**src/rtl/multicycle_control_unit.sv**
```systemverilog
// Multi-cycle RV32I control unit: holds the instruction register and steps each
// instruction through FETCH/DECODE/EXEC/MEM/WB so one memory port serves both
// instruction and data traffic. Latency: branch/NOP 3, ALU op/store 4, load 5
// cycles with zero wait states. Backpressure: FETCH and MEM stall while
// mem_ready_i is low; the FSM advances on the cycle mem_ready_i is high.
//
// Optional build macro: MCU_ILLEGAL_TRAP_EN. When defined, unsupported
// opcode/funct3/funct7 combinations enter a terminal TRAP state (code 5) that
// holds with all strobes low until reset. When undefined, they retire as NOPs.
//
// Ports:
//   clk_i, rst_i        clock (rising edge), synchronous active-high reset
//   mem_rdata_i         memory read data, latched into IR on a FETCH handshake
//   mem_ready_i         memory completes the current request this cycle
//   cond_i              branch comparison result from the ALU
//   ir_o, state_o       instruction register and FSM state code
//   mem_req_o/we_o      memory request / write strobe
//   mem_addr_sel_o      memory address mux: 0=PC, 1=ALU result
//   ir_write_o          IR load strobe
//   pc_write_o/src_o    PC update strobe and source (0=PC+4, 1=branch target)
//   alu_src_a_o/b_o     ALU operand muxes (a: 0=rs1,1=PC; b: 0=rs2,1=imm)
//   alu_op_o            ALU operation code (zero-extended to ALUOP_W)
//   reg_write_o         register-file write strobe
//   mem_to_reg_o        writeback mux: 1=memory data
//   retire_o            one-cycle pulse when an instruction completes
//   retire_cnt_o        retired-instruction counter (wraps)

module multicycle_control_unit #(
  parameter int          ALUOP_W  = 4,
  parameter int          CNT_W    = 32,
  parameter logic [31:0] RESET_IR = 32'h00000013
) (
  input  logic               clk_i,
  input  logic               rst_i,
  input  logic [31:0]        mem_rdata_i,
  input  logic               mem_ready_i,
  input  logic               cond_i,
  output logic [31:0]        ir_o,
  output logic [2:0]         state_o,
  output logic               mem_req_o,
  output logic               mem_we_o,
  output logic               mem_addr_sel_o,
  output logic               ir_write_o,
  output logic               pc_write_o,
  output logic               pc_src_o,
  output logic               alu_src_a_o,
  output logic               alu_src_b_o,
  output logic [ALUOP_W-1:0] alu_op_o,
  output logic               reg_write_o,
  output logic               mem_to_reg_o,
  output logic               retire_o,
  output logic [CNT_W-1:0]   retire_cnt_o
);

  // ---------------------------------------------------------------------------
  // State encoding
  // ---------------------------------------------------------------------------
  typedef enum logic [2:0] {
    S_FETCH  = 3'd0,
    S_DECODE = 3'd1,
    S_EXEC   = 3'd2,
    S_MEM    = 3'd3,
`ifdef MCU_ILLEGAL_TRAP_EN
    S_WB     = 3'd4,
    S_TRAP   = 3'd5
`else
    S_WB     = 3'd4
`endif
  } state_e;

  // Instruction classes after decode; CL_NOP covers unknown and illegal encodings.
  typedef enum logic [2:0] {
    CL_NOP    = 3'd0,
    CL_ALU_R  = 3'd1,
    CL_ALU_I  = 3'd2,
    CL_LOAD   = 3'd3,
    CL_STORE  = 3'd4,
    CL_BRANCH = 3'd5
  } class_e;

  localparam logic [6:0] OPC_R      = 7'b0110011;
  localparam logic [6:0] OPC_I      = 7'b0010011;
  localparam logic [6:0] OPC_LOAD   = 7'b0000011;
  localparam logic [6:0] OPC_STORE  = 7'b0100011;
  localparam logic [6:0] OPC_BRANCH = 7'b1100011;

  localparam logic [3:0] OP_ADD  = 4'h0;
  localparam logic [3:0] OP_SUB  = 4'h1;
  localparam logic [3:0] OP_SLL  = 4'h2;
  localparam logic [3:0] OP_SLT  = 4'h3;
  localparam logic [3:0] OP_SLTU = 4'h4;
  localparam logic [3:0] OP_XOR  = 4'h5;
  localparam logic [3:0] OP_SRL  = 4'h6;
  localparam logic [3:0] OP_SRA  = 4'h7;
  localparam logic [3:0] OP_OR   = 4'h8;
  localparam logic [3:0] OP_AND  = 4'h9;
  localparam logic [3:0] OP_EQ   = 4'hA;
  localparam logic [3:0] OP_NE   = 4'hB;
  localparam logic [3:0] OP_GE   = 4'hC;
  localparam logic [3:0] OP_GEU  = 4'hD;

  // ---------------------------------------------------------------------------
  // Registers
  // ---------------------------------------------------------------------------
  state_e           state_q, state_d;
  logic [31:0]      ir_q, ir_d;
  logic [CNT_W-1:0] retire_cnt_q;

  // ---------------------------------------------------------------------------
  // Instruction decode (from the held IR)
  // ---------------------------------------------------------------------------
  logic [6:0] opcode;
  logic [2:0] funct3;
  logic [6:0] funct7;

  assign opcode = ir_q[6:0];
  assign funct3 = ir_q[14:12];
  assign funct7 = ir_q[31:25];

  // Shared funct3 -> op mapping for register and immediate ALU forms.
  function automatic logic [3:0] base_op(input logic [2:0] f3);
    logic [3:0] op;
    case (f3)
      3'b000:  op = OP_ADD;
      3'b001:  op = OP_SLL;
      3'b010:  op = OP_SLT;
      3'b011:  op = OP_SLTU;
      3'b100:  op = OP_XOR;
      3'b101:  op = OP_SRL;
      3'b110:  op = OP_OR;
      default: op = OP_AND;
    endcase
    return op;
  endfunction

  function automatic logic [3:0] branch_op(input logic [2:0] f3);
    logic [3:0] op;
    case (f3)
      3'b000:  op = OP_EQ;
      3'b001:  op = OP_NE;
      3'b100:  op = OP_SLT;
      3'b101:  op = OP_GE;
      3'b110:  op = OP_SLTU;
      default: op = OP_GEU;
    endcase
    return op;
  endfunction

  class_e     cls_raw;
  class_e     cls;
  logic       legal;
  logic [3:0] dec_op;
  logic       dec_src_b;

  always_comb begin
    cls_raw = CL_NOP;
    legal   = 1'b1;
    dec_op  = OP_ADD;
    case (opcode)
      OPC_R: begin
        // funct7=0x20 only selects SUB/SRA; any other funct7 is unsupported.
        if (funct7 == 7'h00) begin
          cls_raw = CL_ALU_R;
          dec_op  = base_op(funct3);
        end else if (funct7 == 7'h20 && funct3 == 3'b000) begin
          cls_raw = CL_ALU_R;
          dec_op  = OP_SUB;
        end else if (funct7 == 7'h20 && funct3 == 3'b101) begin
          cls_raw = CL_ALU_R;
          dec_op  = OP_SRA;
        end else begin
          legal = 1'b0;
        end
      end
      OPC_I: begin
        // Immediate bit 30 only means "arithmetic" for shifts-right; for the
        // other funct3 values it is just a sign bit and must not pick SUB.
        cls_raw = CL_ALU_I;
        if (funct3 == 3'b101 && funct7[5]) dec_op = OP_SRA;
        else                               dec_op = base_op(funct3);
      end
      OPC_LOAD: begin
        if (funct3 == 3'b010) cls_raw = CL_LOAD;
        else                  legal   = 1'b0;
      end
      OPC_STORE: begin
        if (funct3 == 3'b010) cls_raw = CL_STORE;
        else                  legal   = 1'b0;
      end
      OPC_BRANCH: begin
        if (funct3 == 3'b010 || funct3 == 3'b011) begin
          legal = 1'b0;
        end else begin
          cls_raw = CL_BRANCH;
          dec_op  = branch_op(funct3);
        end
      end
      default: legal = 1'b0;
    endcase
  end

  // Illegal encodings collapse to NOP so EXEC retires them when no trap exists.
  assign cls       = legal ? cls_raw : CL_NOP;
  assign dec_src_b = (cls == CL_ALU_I) || (cls == CL_LOAD) || (cls == CL_STORE);

  // ---------------------------------------------------------------------------
  // Next-state logic
  // ---------------------------------------------------------------------------
  always_comb begin
    state_d = state_q;
    ir_d    = ir_q;
    case (state_q)
      S_FETCH: begin
        if (mem_ready_i) begin
          ir_d    = mem_rdata_i;
          state_d = S_DECODE;
        end
      end
      S_DECODE: begin
`ifdef MCU_ILLEGAL_TRAP_EN
        state_d = legal ? S_EXEC : S_TRAP;
`else
        state_d = S_EXEC;
`endif
      end
      S_EXEC: begin
        case (cls)
          CL_ALU_R, CL_ALU_I: state_d = S_WB;
          CL_LOAD, CL_STORE:  state_d = S_MEM;
          default:            state_d = S_FETCH;
        endcase
      end
      S_MEM: begin
        if (mem_ready_i) state_d = (cls == CL_LOAD) ? S_WB : S_FETCH;
      end
      S_WB: state_d = S_FETCH;
`ifdef MCU_ILLEGAL_TRAP_EN
      S_TRAP: state_d = S_TRAP;
`endif
      default: state_d = S_FETCH;
    endcase
  end

  // ---------------------------------------------------------------------------
  // Control outputs: combinational from state, IR and the handshake inputs.
  // Everything is forced low while reset is asserted.
  // ---------------------------------------------------------------------------
  logic [3:0] op4;

  always_comb begin
    mem_req_o      = 1'b0;
    mem_we_o       = 1'b0;
    mem_addr_sel_o = 1'b0;
    ir_write_o     = 1'b0;
    pc_write_o     = 1'b0;
    pc_src_o       = 1'b0;
    alu_src_a_o    = 1'b0;
    alu_src_b_o    = 1'b0;
    op4            = OP_ADD;
    reg_write_o    = 1'b0;
    mem_to_reg_o   = 1'b0;
    retire_o       = 1'b0;
    if (!rst_i) begin
      case (state_q)
        S_FETCH: begin
          mem_req_o = 1'b1;
          if (mem_ready_i) begin
            ir_write_o = 1'b1;
            pc_write_o = 1'b1;
          end
        end
        S_EXEC: begin
          alu_src_b_o = dec_src_b;
          op4         = dec_op;
          if (cls == CL_BRANCH) begin
            pc_write_o = cond_i;
            pc_src_o   = cond_i;
            retire_o   = 1'b1;
          end else if (cls == CL_NOP) begin
            retire_o = 1'b1;
          end
        end
        S_MEM: begin
          // ALU keeps producing the effective address while the access waits.
          alu_src_b_o    = dec_src_b;
          op4            = dec_op;
          mem_req_o      = 1'b1;
          mem_addr_sel_o = 1'b1;
          mem_we_o       = (cls == CL_STORE);
          retire_o       = (cls == CL_STORE) && mem_ready_i;
        end
        S_WB: begin
          alu_src_b_o  = dec_src_b;
          op4          = dec_op;
          reg_write_o  = 1'b1;
          mem_to_reg_o = (cls == CL_LOAD);
          retire_o     = 1'b1;
        end
        default: ;
      endcase
    end
  end

  assign alu_op_o = ALUOP_W'(op4);

  // ---------------------------------------------------------------------------
  // Sequential state
  // ---------------------------------------------------------------------------
  always_ff @(posedge clk_i) begin
    if (rst_i) begin
      state_q      <= S_FETCH;
      ir_q         <= RESET_IR;
      retire_cnt_q <= '0;
    end else begin
      state_q <= state_d;
      ir_q    <= ir_d;
      if (retire_o) retire_cnt_q <= retire_cnt_q + 1'b1;
    end
  end

  assign ir_o         = ir_q;
  assign state_o      = state_q;
  assign retire_cnt_o = retire_cnt_q;

endmodule

```
**config.mk**
```make
export PLATFORM = asap7
export DESIGN_NAME = multicycle_control_unit
export DESIGN_NICKNAME = d
export VERILOG_FILES = /design/src/rtl/multicycle_control_unit.sv
export SDC_FILE = /design/constraint.sdc
export NUM_CORES = 1
export LEC_CHECK = 0
export BUFFER_PORTS_ARGS = -buffer_cell BUFx2_ASAP7_75t_R
export CORE_AREA = 2.5 2.5 12.4 12.6
export CORNER = TC
export DETAILED_ROUTE_END_ITERATION = 10
export DIE_AREA = 0 0 14.9 15.1
export GPL_ROUTABILITY_DRIVEN = 1
export PLACE_DENSITY = 0.86
export SYNTH_ARGS = -nofsm -noshare
export SYNTH_HDL_FRONTEND = slang
export SYNTH_SLANG_ARGS = --single-unit
export TNS_END_PERCENT = 100
```
**constraint.sdc**
```tcl
# times in ps, capacitances in fF
create_clock -name clk_i -period 846 [get_ports clk_i]
set_clock_uncertainty 20 [all_clocks]
set_input_delay 253.8 -clock clk_i [delete_from_list [all_inputs] [get_ports clk_i]]
set_output_delay 253.8 -clock clk_i [all_outputs]
set_load 5 [all_outputs]
```
Word-level counts from Yosys, hierarchy flattened

Cells that the tools add are included.

Add/subtract/negate cells: 1
Equal/unequal tests: 23
Multiplexer cells: 53
Reductions and logical operators: 18

Operators by type and width:

| kind                    | number |
|---|---|
| $add A32 B1 Y32 const B | 1 |
| $mux W1                 | 30 |
| $pmux W4 S7             | 1 |
| $mux W3                 | 8 |
| $eq A7 B6 Y1 const B    | 3 |
| $mux W4                 | 5 |
| $pmux W4 S5             | 1 |
| $eq A3 B2 Y1 const B    | 6 |
| $eq A3 B3 Y1 const B    | 6 |
| $pmux W3 S5             | 1 |
| $pmux W3 S4             | 1 |
| $pmux W4 S3             | 1 |
| $eq A3 B1 Y1 const B    | 3 |
| $logic_not A3 Y1        | 3 |
| $reduce_or A2 Y1        | 4 |
| $eq A7 B2 Y1 const B    | 1 |
| $eq A7 B5 Y1 const B    | 1 |
| $eq A7 B7 Y1 const B    | 1 |
| $logic_not A7 Y1        | 1 |
| $pmux W3 S2             | 1 |
| $logic_and A1 B1 Y1     | 4 |
| $ne A2 B2 Y1 const B    | 2 |
| $pmux W1 S4             | 1 |
| $reduce_and A2 Y1       | 2 |
| other kinds (5)         | 7 |

Register bits: 67
Input bits: 36
Output and inout port bits: 82
Word-level logic and storage cells: 98

Depth between registers and ports, before layout

Depth after elaboration: 12
Depth in mapped cells: 8
Depth with buffers taken out: 6

Least setup slack after synthesis

Ideal clock, no wire load.

Kind: input port to output port
Start: input port mem_ready_i
End: output port pc_write_o
Arrival time: 402.5 ps
Required time: 572.2 ps
Path slack: 169.7 ps
Stages: 5
Path buffers: 1
Cell sequence: INVx1 -> OR4x1 -> BUFx2 -> NOR2x1 -> OR2x2

Word-level cells in the longest chain between the ends: 3

Ends and longest elaborated chain:

| element     | line | text |
|---|---|---|
| from (decl) | 36   | `input logic mem_ready_i,` |
| $mux W1     | 267  | `if (mem_ready_i) begin` |
| $pmux W1 S2 | 264  | `case (state_q)` |
| $mux W1     | 263  | `if (!rst_i) begin` |
| to (decl)   | 44   | `output logic pc_write_o,` |

Every way passes these cells.

Worst setup path in the final report

Start: input port rst_i
End: output port alu_op_o[1]

Word-level cells in the longest chain between the ends: 1

Ends and longest elaborated chain:

| element     | line | text |
|---|---|---|
| from (decl) | 34   | `input logic rst_i,` |
| $mux W4     | 263  |  |
| to (decl)   | 48   | `output logic [ALUOP_W-1:0] alu_op_o,` |

Every way passes these cells.

==> metrics.txt <==
share of synthesized area occupied by flip-flops and latches 35.2%; VDD IR-drop max around 1.3 mV; combinational share of power 21.0%; insertion delay of the later-clocked pin in the worst-skew pair 65 ps; Die X 14.9 um; reported leakage power 0.0596 uW; area grow syn2layout 19.5%; Multi-input gate area around 30 um2; sum of overflow across all layers after global routing 0; post-CTS resize count 0; synthesized area per cell 0.118 um2; final count of negative-setup-slack endpoints 0; ratio of cells with drive above 1 in the final layout a little under two fifths; number of max-cap violations 0; Data arrival, critical path 471 ps; number of storage elements in the synthesis netlist 67; net count reported at finish 607; clock sink count 67; Reg area 19.5 um2; largest net degree at the start of global routing 65; synthesized netlist net count 505; count of distinct cell types in the synthesized netlist 31; CTS buffer count 9; relative contribution of sequential cells to total power between 40 and 50%; HPWL after DPL 1050 um; cell area power density about 3400 nW/um2; RSZ-0062 raised after global routing false; count of antenna-violating nets left after detailed routing 0; buffers added on ports 116; CTS clk-pin slew, worst paths 34 ps; via count of the routed design 4598; clock network power share 33.0%; final hold slack 47.9 ps; num rows 36; Switching Fraction 29.6%; filler cell count in the final layout 534; number of hold violations in the final report 0; largest area contributor in the netlist DFFHQNx1_ASAP7_75t_R; CTS tree built; switching pwr roughly 67 uW; library cell contributing the largest single delay on the critical path BUFx3_ASAP7_75t_R; root buffer cell BUFx2_ASAP7_75t_R; Ys Warns 1; combined area of all synthesized cells 55.5 um2; per-cell routed wire length 2.10 um; most frequent standard cell in the layout excluding fill and tap cells BUFx2_ASAP7_75t_R; residual DRC count 0; area of the core 95.5 um2; antenna fix cells 0; top library cells by usage in the layout, fill and taps aside 126 x BUFx2_ASAP7_75t_R, 74 x INVx1_ASAP7_75t_R, 67 x DFFHQNx1_ASAP7_75t_R, 42 x OA211x2_ASAP7_75t_R, 41 x NAND2x1_ASAP7_75t_R; CP max stage delay ~51 ps; die outline area 225 um2; via count of the first global-routing pass 4184; cells traversed along the worst timing path BUFx2 > BUFx3 > AO21x1 > AO21x1 > NOR2x1 > OA211x2 > BUFx2; number of top-level pins 118; min cycle time layout 745 ps; slew at the pin closest to its max-slew limit 224 ps; Final GP Congestion 0.570; data required time of the worst path around 570 ps; detailed-route vias per instance 7.10; initial core utilization 58.1%; global-route wire length before repair 2110 um; Iteration-0 DRC Markers between 150 and 200; sort of element at the start of the critical path primary input; Max Fclk 1340 MHz; number of standard cells after synthesis 469; maximum fanout encountered on the critical timing path 29; type of the worst setup path in2out; CP Capture Type primary output; Max clock buf depth 2; aggregate routed wire length 1360 um; setup TNS 0 ps; fraction of synthesized cell area taken by the top area cell type 35.2%; buffer count from post-CTS setup fixing 0; worst slew slack as a fraction of its limit 30.0%; Area contributors post-synth DFFHQNx1_ASAP7_75t_R 35%, OA211x2_ASAP7_75t_R 8.8%, NAND2x1_ASAP7_75t_R 6.5%; detailed-routing iteration count for the pre-antenna-repair pass 4; Internal Power 160 uW; total routing resource utilization after global routing 7.20%; number of H-tree branching levels 3; CTS Hold Bufs 0; path category of the worst min-delay check reg2reg; share of the cycle needed by the critical path after routing 88.1%; Vert. Die Dim 15.1 um; outcome finished, final reports clean; Final Max Slew Viols 0
## area by class of cell
class	instances	area share, %
clock buffer	15	2.86
clock inverter	1	0.110
inverter	74	4.88
multi-input combinational	297	45.9
sequential	67	29.4
tap	72	3.16
tie	1	0.0659
timing repair buffer	121	13.6
## metrics by stage
step / std cells / area, um2 / total power (uW) / worst slack [ps] / util (%)
6_report: 648 / 66.4 / 227 / 101 / 69.5
5_1_grt: 648 / 66.4 / 233 / 90.4 / 69.5
4_1_cts: 648 / 66.4 / 228 / 96.2 / 69.5
3_5_place_dp: 632 / 64.4 / 156 / 96.4 / 67.4
3_3_place_gp: 631 / 64.2 / 155 / 101 / 67.2
2_1_floorplan: 469 / 55.5 / 145 / 170 / -
## path summary, 6_finish.rpt
check	start	end	slack, ps	cells past startpoint
max	rst_i	alu_op_o[1]	101	7
min	retire_cnt_o[30]	retire_cnt_o[30]	48	1
max reg2reg	ir_o[13]	retire_cnt_o[15]	423	7
min reg2reg	retire_cnt_o[30]	retire_cnt_o[30]	48	1
## synthesized netlist by cell type
cell and n:
XNOR2x2_ASAP7_75t_R 3, AOI21x1_ASAP7_75t_R 15, AO22x1_ASAP7_75t_R 1, AO21x1_ASAP7_75t_R 20, OA211x2_ASAP7_75t_R 42, AO31x2_ASAP7_75t_R 2
DFFHQNx1_ASAP7_75t_R 67, AOI211x1_ASAP7_75t_R 4, OR4x1_ASAP7_75t_R 28, INVx1_ASAP7_75t_R 74, OA21x2_ASAP7_75t_R 7, OR3x1_ASAP7_75t_R 27
NAND3x1_ASAP7_75t_R 1, XOR2x2_ASAP7_75t_R 1, AO32x1_ASAP7_75t_R 2, AND5x1_ASAP7_75t_R 2, BUFx2_ASAP7_75t_R 25, OR5x1_ASAP7_75t_R 8
AND4x1_ASAP7_75t_R 9, NOR2x1_ASAP7_75t_R 20, TIELOx1_ASAP7_75t_R 1, AND2x2_ASAP7_75t_R 10, AOI221x1_ASAP7_75t_R 1, OAI21x1_ASAP7_75t_R 16
AO22x2_ASAP7_75t_R 1, NOR3x1_ASAP7_75t_R 1, BUFx3_ASAP7_75t_R 5, OR2x2_ASAP7_75t_R 14, AND3x1_ASAP7_75t_R 20, NAND2x1_ASAP7_75t_R 41
AOI22x1_ASAP7_75t_R 1
## routing by layer
metal	routed length, um	track usage (%)	vias to the layer above
M1	-	-	1830
M2	491	14.6	2352
M3	558	11.8	333
M4	199	4.90	83
M5	114	4.49	0
M6	0	0	0
M7	0	0	-
## power groups by stage
stage	combinational [uW]	sequential, uW	clock (uW)
after floorplan	39.1	106	0
after global placement	46.9	109	0
after detailed placement	47.7	109	0
after CTS	47.8	105	75.4
after global routing	50.0	105	78.5
final	47.7	105	75.0
## critical path: cells and delay by family
| kind | cells | cell delay [ps] |
|---|---|---|
| AOI/OAI and AO/OA | 3 | 106 |
| buffers and inverters | 3 | 95 |
| and+or+nand+nor | 1 | 14 |
## state kept, by name, summed over array words and instances, names as in the netlist
signal	flops
state_o	3
ir_o	32
retire_cnt_o	32
## logic make-up after synthesis
logic type                Yosys count  share of synthesized area, %
buffers and inverters             104                          9.90
and+or+nand+nor                   181                          30.3
AOI/OAI and AO/OA                 112                          23.4
DFF                                67                          35.2
other                               1                        0.0788
xor gates and xnor gates            4                          1.16
(Power assumes the default switching activity.)
